--- config.mk ---
export PLATFORM = ihp-sg13g2
export DESIGN_NAME = pam4_tx_symgen
export DESIGN_NICKNAME = d
export VERILOG_FILES = /design/src/rtl/pam4_tx_symgen.sv
export SDC_FILE = /design/constraint.sdc
export NUM_CORES = 1
export LEC_CHECK = 0
export ABC_CLOCK_PERIOD_IN_PS = 1400
export BUFFER_PORTS_ARGS = -buffer_cell sg13g2_buf_2
export CAP_MARGIN = 10
export CORE_MARGIN = 20
export CORE_UTILIZATION = 50
export CTS_CLUSTER_DIAMETER = 100
export DETAILED_ROUTE_END_ITERATION = 8
export GPL_TIMING_DRIVEN = 0
export PLACE_DENSITY = 0.72
export SLEW_MARGIN = 20
export SYNTH_ARGS = -nofsm -noshare
export SYNTH_HDL_FRONTEND = slang
export SYNTH_SLANG_ARGS = --single-unit
--- constraint.sdc ---
create_clock -name clk -period 1.4 [get_ports clk]
set_clock_uncertainty 0.05 [all_clocks]
set_input_delay 0.28 -clock clk [delete_from_list [all_inputs] [get_ports clk]]
set_output_delay 0.28 -clock clk [all_outputs]
set_load 0.02 [all_outputs]
--- src/rtl/pam4_tx_symgen.sv ---
`default_nettype none
// ----------------------------------------------------------------------------
// pam4_tx_symgen : PAM4 transmit symbol generator (preamble + byte/PRBS7 payload)
// Optional: define PAM4_PRECODE_EN for 1/(1+D) mod-4 payload precoding. Rev 1.0
// ----------------------------------------------------------------------------
module pam4_tx_symgen #(
    parameter int         PREAMBLE_LEN = 32,
    parameter logic [6:0] PRBS_SEED    = 7'h5A,
    parameter int         FILL_LEVEL   = -1
) (
    input  logic       clk,
    input  logic       rst,
    input  logic       en,
    input  logic       mode,
    input  logic [7:0] data_in,
    input  logic       data_valid,
    output logic       data_ready,
    output logic [3:0] sym_out,
    output logic       sym_valid,
    output logic       preamble_active,
    output logic       frame_start,
    output logic       underrun
);

    localparam int         CNT_W    = (PREAMBLE_LEN > 2) ? $clog2(PREAMBLE_LEN) : 1;
    localparam logic [CNT_W-1:0] CNT_LAST = CNT_W'(PREAMBLE_LEN - 1);
    localparam logic [6:0] SEED     = (PRBS_SEED == 7'h00) ? 7'h7F : PRBS_SEED;
    localparam logic [3:0] FILL_SYM = 4'(FILL_LEVEL);
    localparam logic [3:0] LVL_P3   = 4'b0011;
    localparam logic [3:0] LVL_M3   = 4'b1101;

    typedef enum logic [1:0] {
        ST_IDLE     = 2'd0,
        ST_PREAMBLE = 2'd1,
        ST_PAYLOAD  = 2'd2
    } state_t;

    state_t           state;
    logic             mode_q;
    logic [7:0]       buf_byte;
    logic [1:0]       buf_idx;
    logic             buf_full;
    logic [6:0]       lfsr;
    logic [CNT_W-1:0] pre_cnt;
    logic             first_sym;
    logic             accept;
    logic             prbs_b0;
    logic             prbs_b1;
    logic [1:0]       byte_pair;
    logic [1:0]       pay_bits;
    logic [1:0]       line_bits;

    function automatic logic [3:0] gray_level(input logic [1:0] b);
        logic [3:0] lvl;
        case (b)
            2'b00:   lvl = 4'b1101;
            2'b01:   lvl = 4'b1111;
            2'b11:   lvl = 4'b0001;
            default: lvl = 4'b0011;
        endcase
        return lvl;
    endfunction

    assign data_ready = (state == ST_PAYLOAD) && !mode_q && en && (!buf_full || buf_idx == 2'd3);
    assign accept     = data_valid && data_ready;

    // Two steps of x^7+x^6+1 per clock; lfsr[6] is the oldest bit.
    assign prbs_b0 = lfsr[6] ^ lfsr[5];
    assign prbs_b1 = lfsr[5] ^ lfsr[4];

    always_comb begin
        byte_pair = buf_byte[1:0];
        case (buf_idx)
            2'd0:    byte_pair = buf_byte[7:6];
            2'd1:    byte_pair = buf_byte[5:4];
            2'd2:    byte_pair = buf_byte[3:2];
            default: byte_pair = buf_byte[1:0];
        endcase
    end

    assign pay_bits = mode_q ? {prbs_b0, prbs_b1} : byte_pair;

`ifdef PAM4_PRECODE_EN
    logic [1:0] prec;
    assign line_bits = pay_bits - prec;
`else
    assign line_bits = pay_bits;
`endif

    always_ff @(posedge clk or posedge rst) begin
        if (rst) begin
            state           <= ST_IDLE;
            mode_q          <= 1'b0;
            buf_byte        <= 8'h00;
            buf_idx         <= 2'd0;
            buf_full        <= 1'b0;
            lfsr            <= SEED;
            pre_cnt         <= '0;
            first_sym       <= 1'b0;
            sym_out         <= 4'd0;
            sym_valid       <= 1'b0;
            preamble_active <= 1'b0;
            frame_start     <= 1'b0;
            underrun        <= 1'b0;
`ifdef PAM4_PRECODE_EN
            prec            <= 2'd0;
`endif
        end else begin
            frame_start <= 1'b0;
            case (state)
                ST_IDLE: begin
                    sym_valid       <= 1'b0;
                    sym_out         <= 4'd0;
                    preamble_active <= 1'b0;
                    if (en) begin
                        mode_q   <= mode;
                        underrun <= 1'b0;
                        lfsr     <= SEED;
                        pre_cnt  <= '0;
                        buf_full <= 1'b0;
                        state    <= ST_PREAMBLE;
                    end
                end
                ST_PREAMBLE: begin
                    if (!en) begin
                        state           <= ST_IDLE;
                        sym_valid       <= 1'b0;
                        sym_out         <= 4'd0;
                        preamble_active <= 1'b0;
                    end else begin
                        sym_valid       <= 1'b1;
                        preamble_active <= 1'b1;
                        sym_out         <= pre_cnt[0] ? LVL_M3 : LVL_P3;
                        pre_cnt         <= pre_cnt + CNT_W'(1);
                        if (pre_cnt == CNT_LAST) begin
                            state     <= ST_PAYLOAD;
                            first_sym <= 1'b1;
`ifdef PAM4_PRECODE_EN
                            prec      <= 2'd0;
`endif
                        end
                    end
                end
                ST_PAYLOAD: begin
                    preamble_active <= 1'b0;
                    if ((mode_q && en) || (!mode_q && buf_full)) begin
                        sym_valid   <= 1'b1;
                        sym_out     <= gray_level(line_bits);
                        frame_start <= first_sym;
                        first_sym   <= 1'b0;
`ifdef PAM4_PRECODE_EN
                        prec        <= line_bits;
`endif
                        if (mode_q) begin
                            lfsr <= {lfsr[4:0], prbs_b0, prbs_b1};
                        end else begin
                            buf_idx <= buf_idx + 2'd1;
                            if (buf_idx == 2'd3) begin
                                buf_full <= 1'b0;
                                if (!en) state <= ST_IDLE;
                            end
                        end
                    end else if (en) begin
                        // Underrun slot: hold the line busy with the fill level.
                        sym_valid   <= 1'b1;
                        sym_out     <= FILL_SYM;
                        underrun    <= 1'b1;
                        frame_start <= first_sym;
                        first_sym   <= 1'b0;
                    end else begin
                        state     <= ST_IDLE;
                        sym_valid <= 1'b0;
                        sym_out   <= 4'd0;
                    end
                    if (accept) begin
                        buf_byte <= data_in;
                        buf_idx  <= 2'd0;
                        buf_full <= 1'b1;
                    end
                end
                default: state <= ST_IDLE;
            endcase
        end
    end

endmodule
`default_nettype wire

== After elaboration in Yosys (flattened, before gate mapping) ==
Cells that the tools add are included.
Storage, ports and cells
  flip-flop bits (word level): 35
  word-level logic and storage cells: 115
  output and inout bits: 9
  bits of input ports: 13
Operators by class
  eq/ne operators: 23
  reductions and logical operators: 29
  bitwise gates (word level): 2
  $add $sub $neg: 2
  muxes and demuxes: 46
Operator list (number)
  4-bit case mux with 3 select lines: 2
  2-bit 2-to-1 mux: 11
  7-bit 2-to-1 mux: 3
  4-bit 2-to-1 mux: 4
  4-bit AND reduction: 4
  1-bit 2-to-1 mux: 15
  7-bit case mux with 2 select lines: 1
  2-bit inequality test, second input constant: 6
  3-bit by 2-bit inequality test with 1-bit output, second input constant: 4
  2-bit case mux with 3 select lines: 2
  5-bit 2-to-1 mux: 2
  5-bit case mux with 2 select lines: 1
  2-bit nonzero test: 5
  3-bit inequality test, second input constant: 3
  2-bit == test, second input constant: 4
  1-bit case mux with 2 select lines: 4
  2-bit by 1-bit == test with 1-bit output, second input constant: 3
  1-bit logical AND: 6
  2-bit zero test: 3
  3-bit AND reduction: 2
  5-bit by 1-bit adder with 5-bit output, second input constant: 1
  5-bit == test, second input constant: 1
  5-bit AND reduction: 1
  2-bit by 1-bit inequality test with 1-bit output, second input constant: 2
  8 further kinds: 12

== Longest topological paths before layout ==
Gate-level depths: netlist of run 1.
  depth in word-level cells: 7
  mapped depth: 6
  depth with buffers taken out: 4

== Worst setup path before layout of run 1 ==
Ideal clock, no wire load.
  kind: input -> register
  from: in en
  to: reg lfsr[4]
  setup time: 0.122 ns
  data arrival time: 0.847 ns
  setup slack: 0.381 ns
  buffers on the path: 2
  cell stages on the path: 4
  path through: buf_2 and3_1 buf_1 mux2_1
Between the ends
  word-level cells in the longest chain between the ends: 4
RTL lines
  from (decl): line 13  | input logic en,
  1-bit logical AND: line 146  | if ((mode_q && en) || (!mode_q && buf_full)) begin
  1-bit logical OR: line 146
  2-bit by 1-bit inequality test with 1-bit output (no line)
  4-bit AND reduction (no line) (*)
  to (signal assigned): line 155  | lfsr <= {lfsr[4:0], prbs_b0, prbs_b1};
  to (decl): line 43  | logic [6:0] lfsr;
Mark *: on every way between the ends. The rest lies on a longest branch, timed or not.
A chain may end at the register's enable or synchronous reset.

== Final worst setup path of run 1 ==
  from: reg mode_q
  to: out data_ready
Between the ends
  word-level cells in the longest chain between the ends: 4
RTL lines
  from (decl): line 39  | logic mode_q;
  from (signal assigned): line 116  | mode_q <= mode;
  1-bit zero test: line 64  | assign data_ready = (state == ST_PAYLOAD) && !mode_q && en && (!buf_full || buf_idx == 2'd3);
  1-bit logical AND (3 in series): line 64
  to (decl): line 17  | output logic data_ready,
No other way between the ends.

==> results of run 1 <==
[cell families after synthesis]
kind of cell | synth area share (%)
DFF | 54.03
buffers and inverters | 5.276
muxes | 11.22
AOI/OAI and AO/OA | 10.19
and+or+nand+nor | 17.34
xor gates and xnor gates | 1.941
[metrics by stage]
stage          instance area, sq um  setup WS (ns)  hold WS, ns
2_1_floorplan                  2992         0.2903       0.2088
3_3_place_gp                   3182        0.01895       0.2194
3_5_place_dp                   3270       0.001002       0.2345
4_1_cts                        3438        0.06918       0.1916
5_1_grt                        3440        0.02411       0.1816
6_report                       3440         0.1228       0.2000
[final timing paths]
| kind | start | endpoint | slack, ns | cells past startpoint |
|---|---|---|---|---|
| max | mode_q | data_ready | 0.12 | 4 |
| min | data_in[0] | buf_byte[0] | 0.20 | 2 |
| max reg2reg | mode_q | buf_byte[2] | 0.15 | 6 |
| min reg2reg | lfsr[0] | lfsr[2] | 0.24 | 2 |
| max in group asynchronous | rst | pre_cnt[2] | 0.62 | 4 |
| min in group asynchronous | rst | buf_idx[1] | 0.36 | 3 |
[cell usage after synthesis, drive strengths merged]
master,n,area [sq um]
mux4,2,76.20
or2,2,19.96
and3,4,50.80
xnor2,2,29.03
nand2,10,72.58
nor2,12,90.72
a21oi,8,72.58
a21o,4,50.80
o21ai,20,181.4
xor2,2,29.03
mux2,14,259.5
nand3b,1,12.70
nor2b,6,54.43
inv,11,59.88
and2,3,27.22
nand3,6,54.43
nor3,5,45.36
nor4,1,10.89
buf,10,97.98
dfrbpq,33,1617
and4,1,14.52
nand4,3,32.66
nand2b,3,32.66
[flip-flops by register name, summed over array words and instances, names as in the netlist]
register and count:
buf_byte 8, first_sym 1, frame_start 1, buf_full 1, buf_idx 2, sym_out 2
underrun 1, mode_q 1, preamble_active 1, state 2, lfsr 7, sym_valid 1
pre_cnt 5
[cell type report]
type | instances | share of cell area, %
buffer | 10 | 2.848
clock buffer | 9 | 3.797
clock inverter | 7 | 1.108
inverter | 11 | 1.741
multi-input combinational | 109 | 35.39
sequential | 33 | 46.99
timing repair buffer | 33 | 8.122
[cells in the final DEF (no fill, tap or decap)]
cell      count
mux4_1        2
buf_1        18
or2_2         1
nor4_1        1
a21oi_1       8
and4_1        1
buf_8         1
mux2_1       11
nand4_1       3
and2_1        3
and3_1        4
nor2_1       11
inv_1        18
buf_2        23
mux2_2        3
nor2_2        1
or2_1         1
o21ai_1      20
xnor2_1       2
nand3_1       6
dfrbpq_1     33
buf_4        10
nor3_1        5
nand3b_1      1
nand2b_2      1
nor2b_1       6
a21o_1        4
nand2_1      10
xor2_1        2
nand2b_1      2
[layer usage]
layer	vias to the layer above	share of wire, %	GRT usage, %
Metal3	16	42	7.861
Metal5	-	0	0
Metal1	678	-	-
Metal4	0	1.6	0
Metal2	591	56	14.62
[power breakdown]
part	internal, mW	switching (mW)	total [mW]
clock network	0.250	0.237	0.487
logic	0.0603	0.0687	0.129
registers	1.33	0.0315	1.36
[worst max-delay path: cells and delay by family (launching register included)]
| kind | cells | cell delay, ns |
|---|---|---|
| buffers and inverters | 1 | 0.10 |
| DFF | 1 | 0.22 |
| and+or+nand+nor | 3 | 0.41 |
[what timing repair did]
action                                  CTS  global route
endpoints found under the setup margin    0             2
gates resized for setup                   0             1
endpoints found under the hold margin     0             0
==> parameters.txt, run 1 <==
Parameter                              Value

Routing
  Amount of wire on Metal3 after detailed routing    2.125 mm
  Wire length reported by the detailed router    5.031 mm
  Vias per cell    around 6.1
  Metal4 wire len    about 80 um
  Routed length on Metal2    approximately 2.8 mm
  Antenna Nets Post-Route    0
  Vias    1285
  Avg WL per Cell    roughly 24 um
  First-pass iteration count of the detailed router    4
  DRC violation count after routing    0
  Iteration-0 DRC Markers    69

Synthesis
  Syn Std Cell Area    ~3000 sq um
  Distinct cell type count after synthesis    30
  Number of synthesized register bits    33
  Post-Synthesis Net Count    176
  Average footprint of a synthesized cell    around 18 sq um
  Number of synthesis warnings    1
  Number of instances in the synthesized netlist    163
  Post-synthesis sequential area ratio    roughly 54%

Hold path
  Min-Delay Path Class    in2reg

Clocking
  Sink count of the clock tree    33
  Number of H-tree levels    3
  Worst-Skew Late Latency    ~0.22 ns
  Clock slew at the register clock pins of the worst setup and hold paths    0.04 ns
  CTS tree    done
  Post-CTS Hold Fix Bufs    0
  Post-CTS setup buffer count    0
  Maximum clock insertion buffer count    2
  Clk Tree Root Cell    buf_4
  Clock buffers created by TritonCTS    9

Power and ir drop
  Maximum VDD drop    4.554 mV
  Leak    143.9 nW
  Power density relative to cell area    573.9 nW/um^2
  Post-layout power    1.974 mW

Finish
  Synth-to-layout area growth    14.98%
  Inserted Diodes    0
  Number of standard cells in the final layout excluding fillers    212
  Fraction of final layout cells sized beyond drive strength 1    18.87%
  Fill cell total of the finished layout    ~300
  Footprint of the multi-input gates    1217 sq um
  Number of nets in the layout    220
  Sequential cell area in the final layout    1617 sq um
  Share of the core filled with cells    62.37%

Placed design
  Number of buffers inserted by port buffering    21
  Final HPWL from detailed placement    3.771 mm
  Global placement routability congestion    0.4768
  Number of placed instances, taps included    196

STA
  Final-report setup violation count    0
  Min Clock Period, post-route    1.277 ns
  Relative slew margins    89.90%
  Max-fanout violation count    0
  Setup repair after global routing missed its margin    false
  Achievable Freq    a little under 0.8 GHz
  Worst-Margin Slew    0.2533 ns
  Setup TNS after final layout    0 ns
  Number of hold violations in the final report    0
  Number of pins with negative max-slew slack in the final report    0
  Period Utilization, post-route    91.23%

Global routing
  Global-route total usage across every layer    roughly 5.4%
  Number of antenna violations at the first check in global routing    0
  Largest net degree at the start of global routing    9
  Total congestion overflow after global routing    0
  Wire length of the first global-routing pass    8.294 mm
  Number of global-route vias before repair    about 1400

Critical path
  Category of the most critical setup path    reg2out
  Cell type of the slowest stage on the worst timing path    dfrbpq_1
  Worst Path Max Fanout    7
  Critical path capture point type    primary output
  Critical Path RT    1.07 ns
  Worst path cell trace    nand2b_2 -> nor2_2 -> and3_1 -> buf_2
  Critical path launch point type    flip-flop
  Arrival time at the worst endpoint    0.95 ns
  Crit-path max cell delay    0.22 ns

Die
  Effective utilization at floorplan    ~54%
  Die Ht    117.4 um
  Site Rows    19
  Tap Count    0
  Die area    approximately 14000 sq um
  IO Pins    22
  Die Wd    117.4 um
  Core region area    5516 sq um

Status
  Result of the run    finished, final reports clean

Flow run
  MaxCap Viol Count    0
Power figures use the tool's default switching activity.
==> inputs of run 2 (changes only) <==
--- a/config.mk
+++ b/config.mk
@@ -9,11 +9,11 @@
 export BUFFER_PORTS_ARGS = -buffer_cell sg13g2_buf_2
 export CAP_MARGIN = 10
 export CORE_MARGIN = 20
-export CORE_UTILIZATION = 50
+export CORE_UTILIZATION = 45
 export CTS_CLUSTER_DIAMETER = 100
 export DETAILED_ROUTE_END_ITERATION = 8
 export GPL_TIMING_DRIVEN = 0
-export PLACE_DENSITY = 0.72
+export PLACE_DENSITY = 0.66
 export SLEW_MARGIN = 20
 export SYNTH_ARGS = -nofsm -noshare
 export SYNTH_HDL_FRONTEND = slang
==> run 2 against run 1 <==
Compared with the run above: combinational power about the same; die area increased by 7.3%; final cell count unchanged; global-route usage decreased by 0.21 points; non-clock buffer count unchanged; critical endpoint unchanged; largest cell class unchanged.
==> parameters.txt, run 2 (synthesized netlist as in run 1, its figures left out) <==
Parameter                              Value

Routing
  Vias per cell    6.033 (-0.47%)
  Wire length reported by the detailed router    5.178 mm (+2.9%)
  Metal4 wire len    42 um (-47%)
  Antenna Nets Post-Route    0 (unchanged)
  Amount of wire on Metal3 after detailed routing    2.185 mm (+2.8%)
  Avg WL per Cell    24.42 um (+2.9%)
  Routed length on Metal2    2.951 mm (+4.4%)
  DRC violation count after routing    0 (unchanged)
  Iteration-0 DRC Markers    90 (+30%)
  Vias    1279 (-0.47%)
  First-pass iteration count of the detailed router    4 (unchanged)

Global routing
  Number of antenna violations at the first check in global routing    0 (unchanged)
  Wire length of the first global-routing pass    8.265 mm (-0.35%)
  Number of global-route vias before repair    1365 (-0.58%)
  Total congestion overflow after global routing    0 (unchanged)
  Global-route total usage across every layer    5.189% (-0.21 points)
  Largest net degree at the start of global routing    9 (unchanged)

Die
  Core region area    6133 sq um (+11%)
  IO Pins    22 (unchanged)
  Effective utilization at floorplan    48.79% (-5.5 points)
  Tap Count    0 (unchanged)
  Die Wd    121.5 um (+3.6%)
  Site Rows    20 (+1)
  Die Ht    121.5 um (+3.6%)
  Die area    14770 sq um (+7.3%)

STA
  Max-fanout violation count    0 (unchanged)
  Period Utilization, post-route    95.75% (+4.5 points)
  Number of hold violations in the final report    0 (unchanged)
  Number of pins with negative max-slew slack in the final report    0 (unchanged)
  Achievable Freq    0.7460 GHz (-4.7%)
  Relative slew margins    90.42% (+0.52 points)
  Final-report setup violation count    0 (unchanged)
  Worst hold slack    0.1986 ns (-0.001466 ns)
  Fin worst setup slack    0.05943 ns (-0.06336 ns)
  Setup repair after global routing missed its margin    false
  Setup TNS after final layout    0 ns (unchanged)
  Min Clock Period, post-route    1.341 ns (+0.06336 ns)
  Worst-Margin Slew    0.2402 ns (-0.01310 ns)

Clocking
  Clock buffers created by TritonCTS    9 (unchanged)
  Maximum clock insertion buffer count    2 (unchanged)
  Post-CTS Hold Fix Bufs    0 (unchanged)
  Clk Tree Root Cell    buf_4
  Post-CTS setup buffer count    0 (unchanged)
  Clock slew at the register clock pins of the worst setup and hold paths    0.04 ns (about the same)
  CTS tree    done
  Number of H-tree levels    3 (unchanged)
  Sink count of the clock tree    33 (unchanged)
  Worst-Skew Late Latency    0.22 ns (about the same)

Placed design
  Number of buffers inserted by port buffering    21 (unchanged)
  Pre-CTS setup slack    -0.002115 ns (-0.003117 ns)
  Cell area after placement    3270 sq um (unchanged)
  Global placement routability congestion    0.4630 (-2.9%)
  Final HPWL from detailed placement    3.984 mm (+5.7%)

Critical path
  Startpoint of the worst setup timing path    mode_q
  Critical path launch point type    flip-flop
  Category of the most critical setup path    reg2out
  Arrival time at the worst endpoint    1.01 ns (+0.06 ns)
  Critical Path RT    1.07 ns (about the same)
  Worst path cell trace    nand2b_2 -> nor2_2 -> and3_1 -> buf_2
  Crit-path max cell delay    0.25 ns (+0.03 ns)
  Worst Path Max Fanout    7 (unchanged)
  Critical path capture point type    primary output
  Cell type of the slowest stage on the worst timing path    dfrbpq_1
  Worst flop-to-flop path startpoint    mode_q

Status
  Result of the run    finished, final reports clean

Finish
  Fraction of final layout cells sized beyond drive strength 1    18.87% (unchanged)
  Registers with the most flip-flops    buf_byte (8), lfsr (7), pre_cnt (5)
  Synth-to-layout area growth    14.98% (unchanged)
  Commonest non-fill, non-tap cell in the layout    dfrbpq_1
  Number of flip-flops in the largest register    8 (unchanged)
  Number of nets in the layout    220 (unchanged)
  Most frequent cells in the layout    dfrbpq_1, buf_2, o21ai_1, buf_1, inv_1
  Share of the core filled with cells    56.09% (-6.3 points)
  Fin area    3440 sq um (unchanged)
  Inserted Diodes    0 (unchanged)
  Top register by number of flip-flops    buf_byte

Hold path
  Min-delay src    data_in[7]
  Min-Delay Path Class    in2reg

Power and ir drop
  Maximum VDD drop    4.246 mV (-6.8%)
  Power density relative to cell area    576.1 nW/um^2 (+0.38%)
  Leak    184.7 nW (+28%)

Flow run
  MaxCap Viol Count    0 (unchanged)
==> run 2: cell counts in the layout (fill, tap and decap cells not counted) <==
No cell type changed its count.
==> run 2: stage by stage <==
step | power, mW | instances
after detailed placement | 1.502 | 196
final | 1.982 | 212
after floorplan | 1.449 | 163
after CTS | 1.991 | 212
after global routing | 2.053 | 212
after global placement | 1.490 | 184
==> run 2: metal layers <==
metal   GRT usage, %  part of all wire (%)  vias to the layer above
Metal2         13.28                    57                      589
Metal4             0                  0.81                        0
Metal5             0                     0                        -
Metal3         8.095                    42                       16
Metal1             -                     -                      674
==> run 2: layout make-up <==
class	count	area [sq um]
fillers	340	2693
flip-flops and latches	33	1617
multi-input cells	109	1217
repair buffers	33	279.4
clock buffers	9	130.6
plain buffers	10	97.98
inverters	11	59.88
clock inverters	7	38.10
==> run 2: final timing paths <==
check                      depth (start not counted)              end  slack, ns
min                                                2      buf_byte[7]       0.20
min in group asynchronous                          3       buf_idx[1]       0.41
max                                                4       data_ready       0.06
min reg2reg                                        2      frame_start       0.24
max in group asynchronous                          4  preamble_active       0.59
max reg2reg                                        6      buf_byte[1]       0.07
==> run 2: worst max-delay path: cells and delay by family, from the launching register on <==
kind / cells / cell delay (ns)
AND/OR/NAND/NOR: 3 / 0.43
flip-flops: 1 / 0.25
buffers and inverters: 1 / 0.10
==> run 2: timing repair <==
| item | in CTS | in global routing |
|---|---|---|
| endpoints found under the setup margin | 0 | 5 |
| endpoints found under the hold margin | 0 | 0 |
| resized for setup | 0 | 1 |
==> run 2: report_power, final <==
part	total, mW	internal, mW	switching (mW)
Sequential	1.36	1.33	0.0321
Clock	0.494	0.250	0.243
Combinational	0.129	0.0603	0.0688
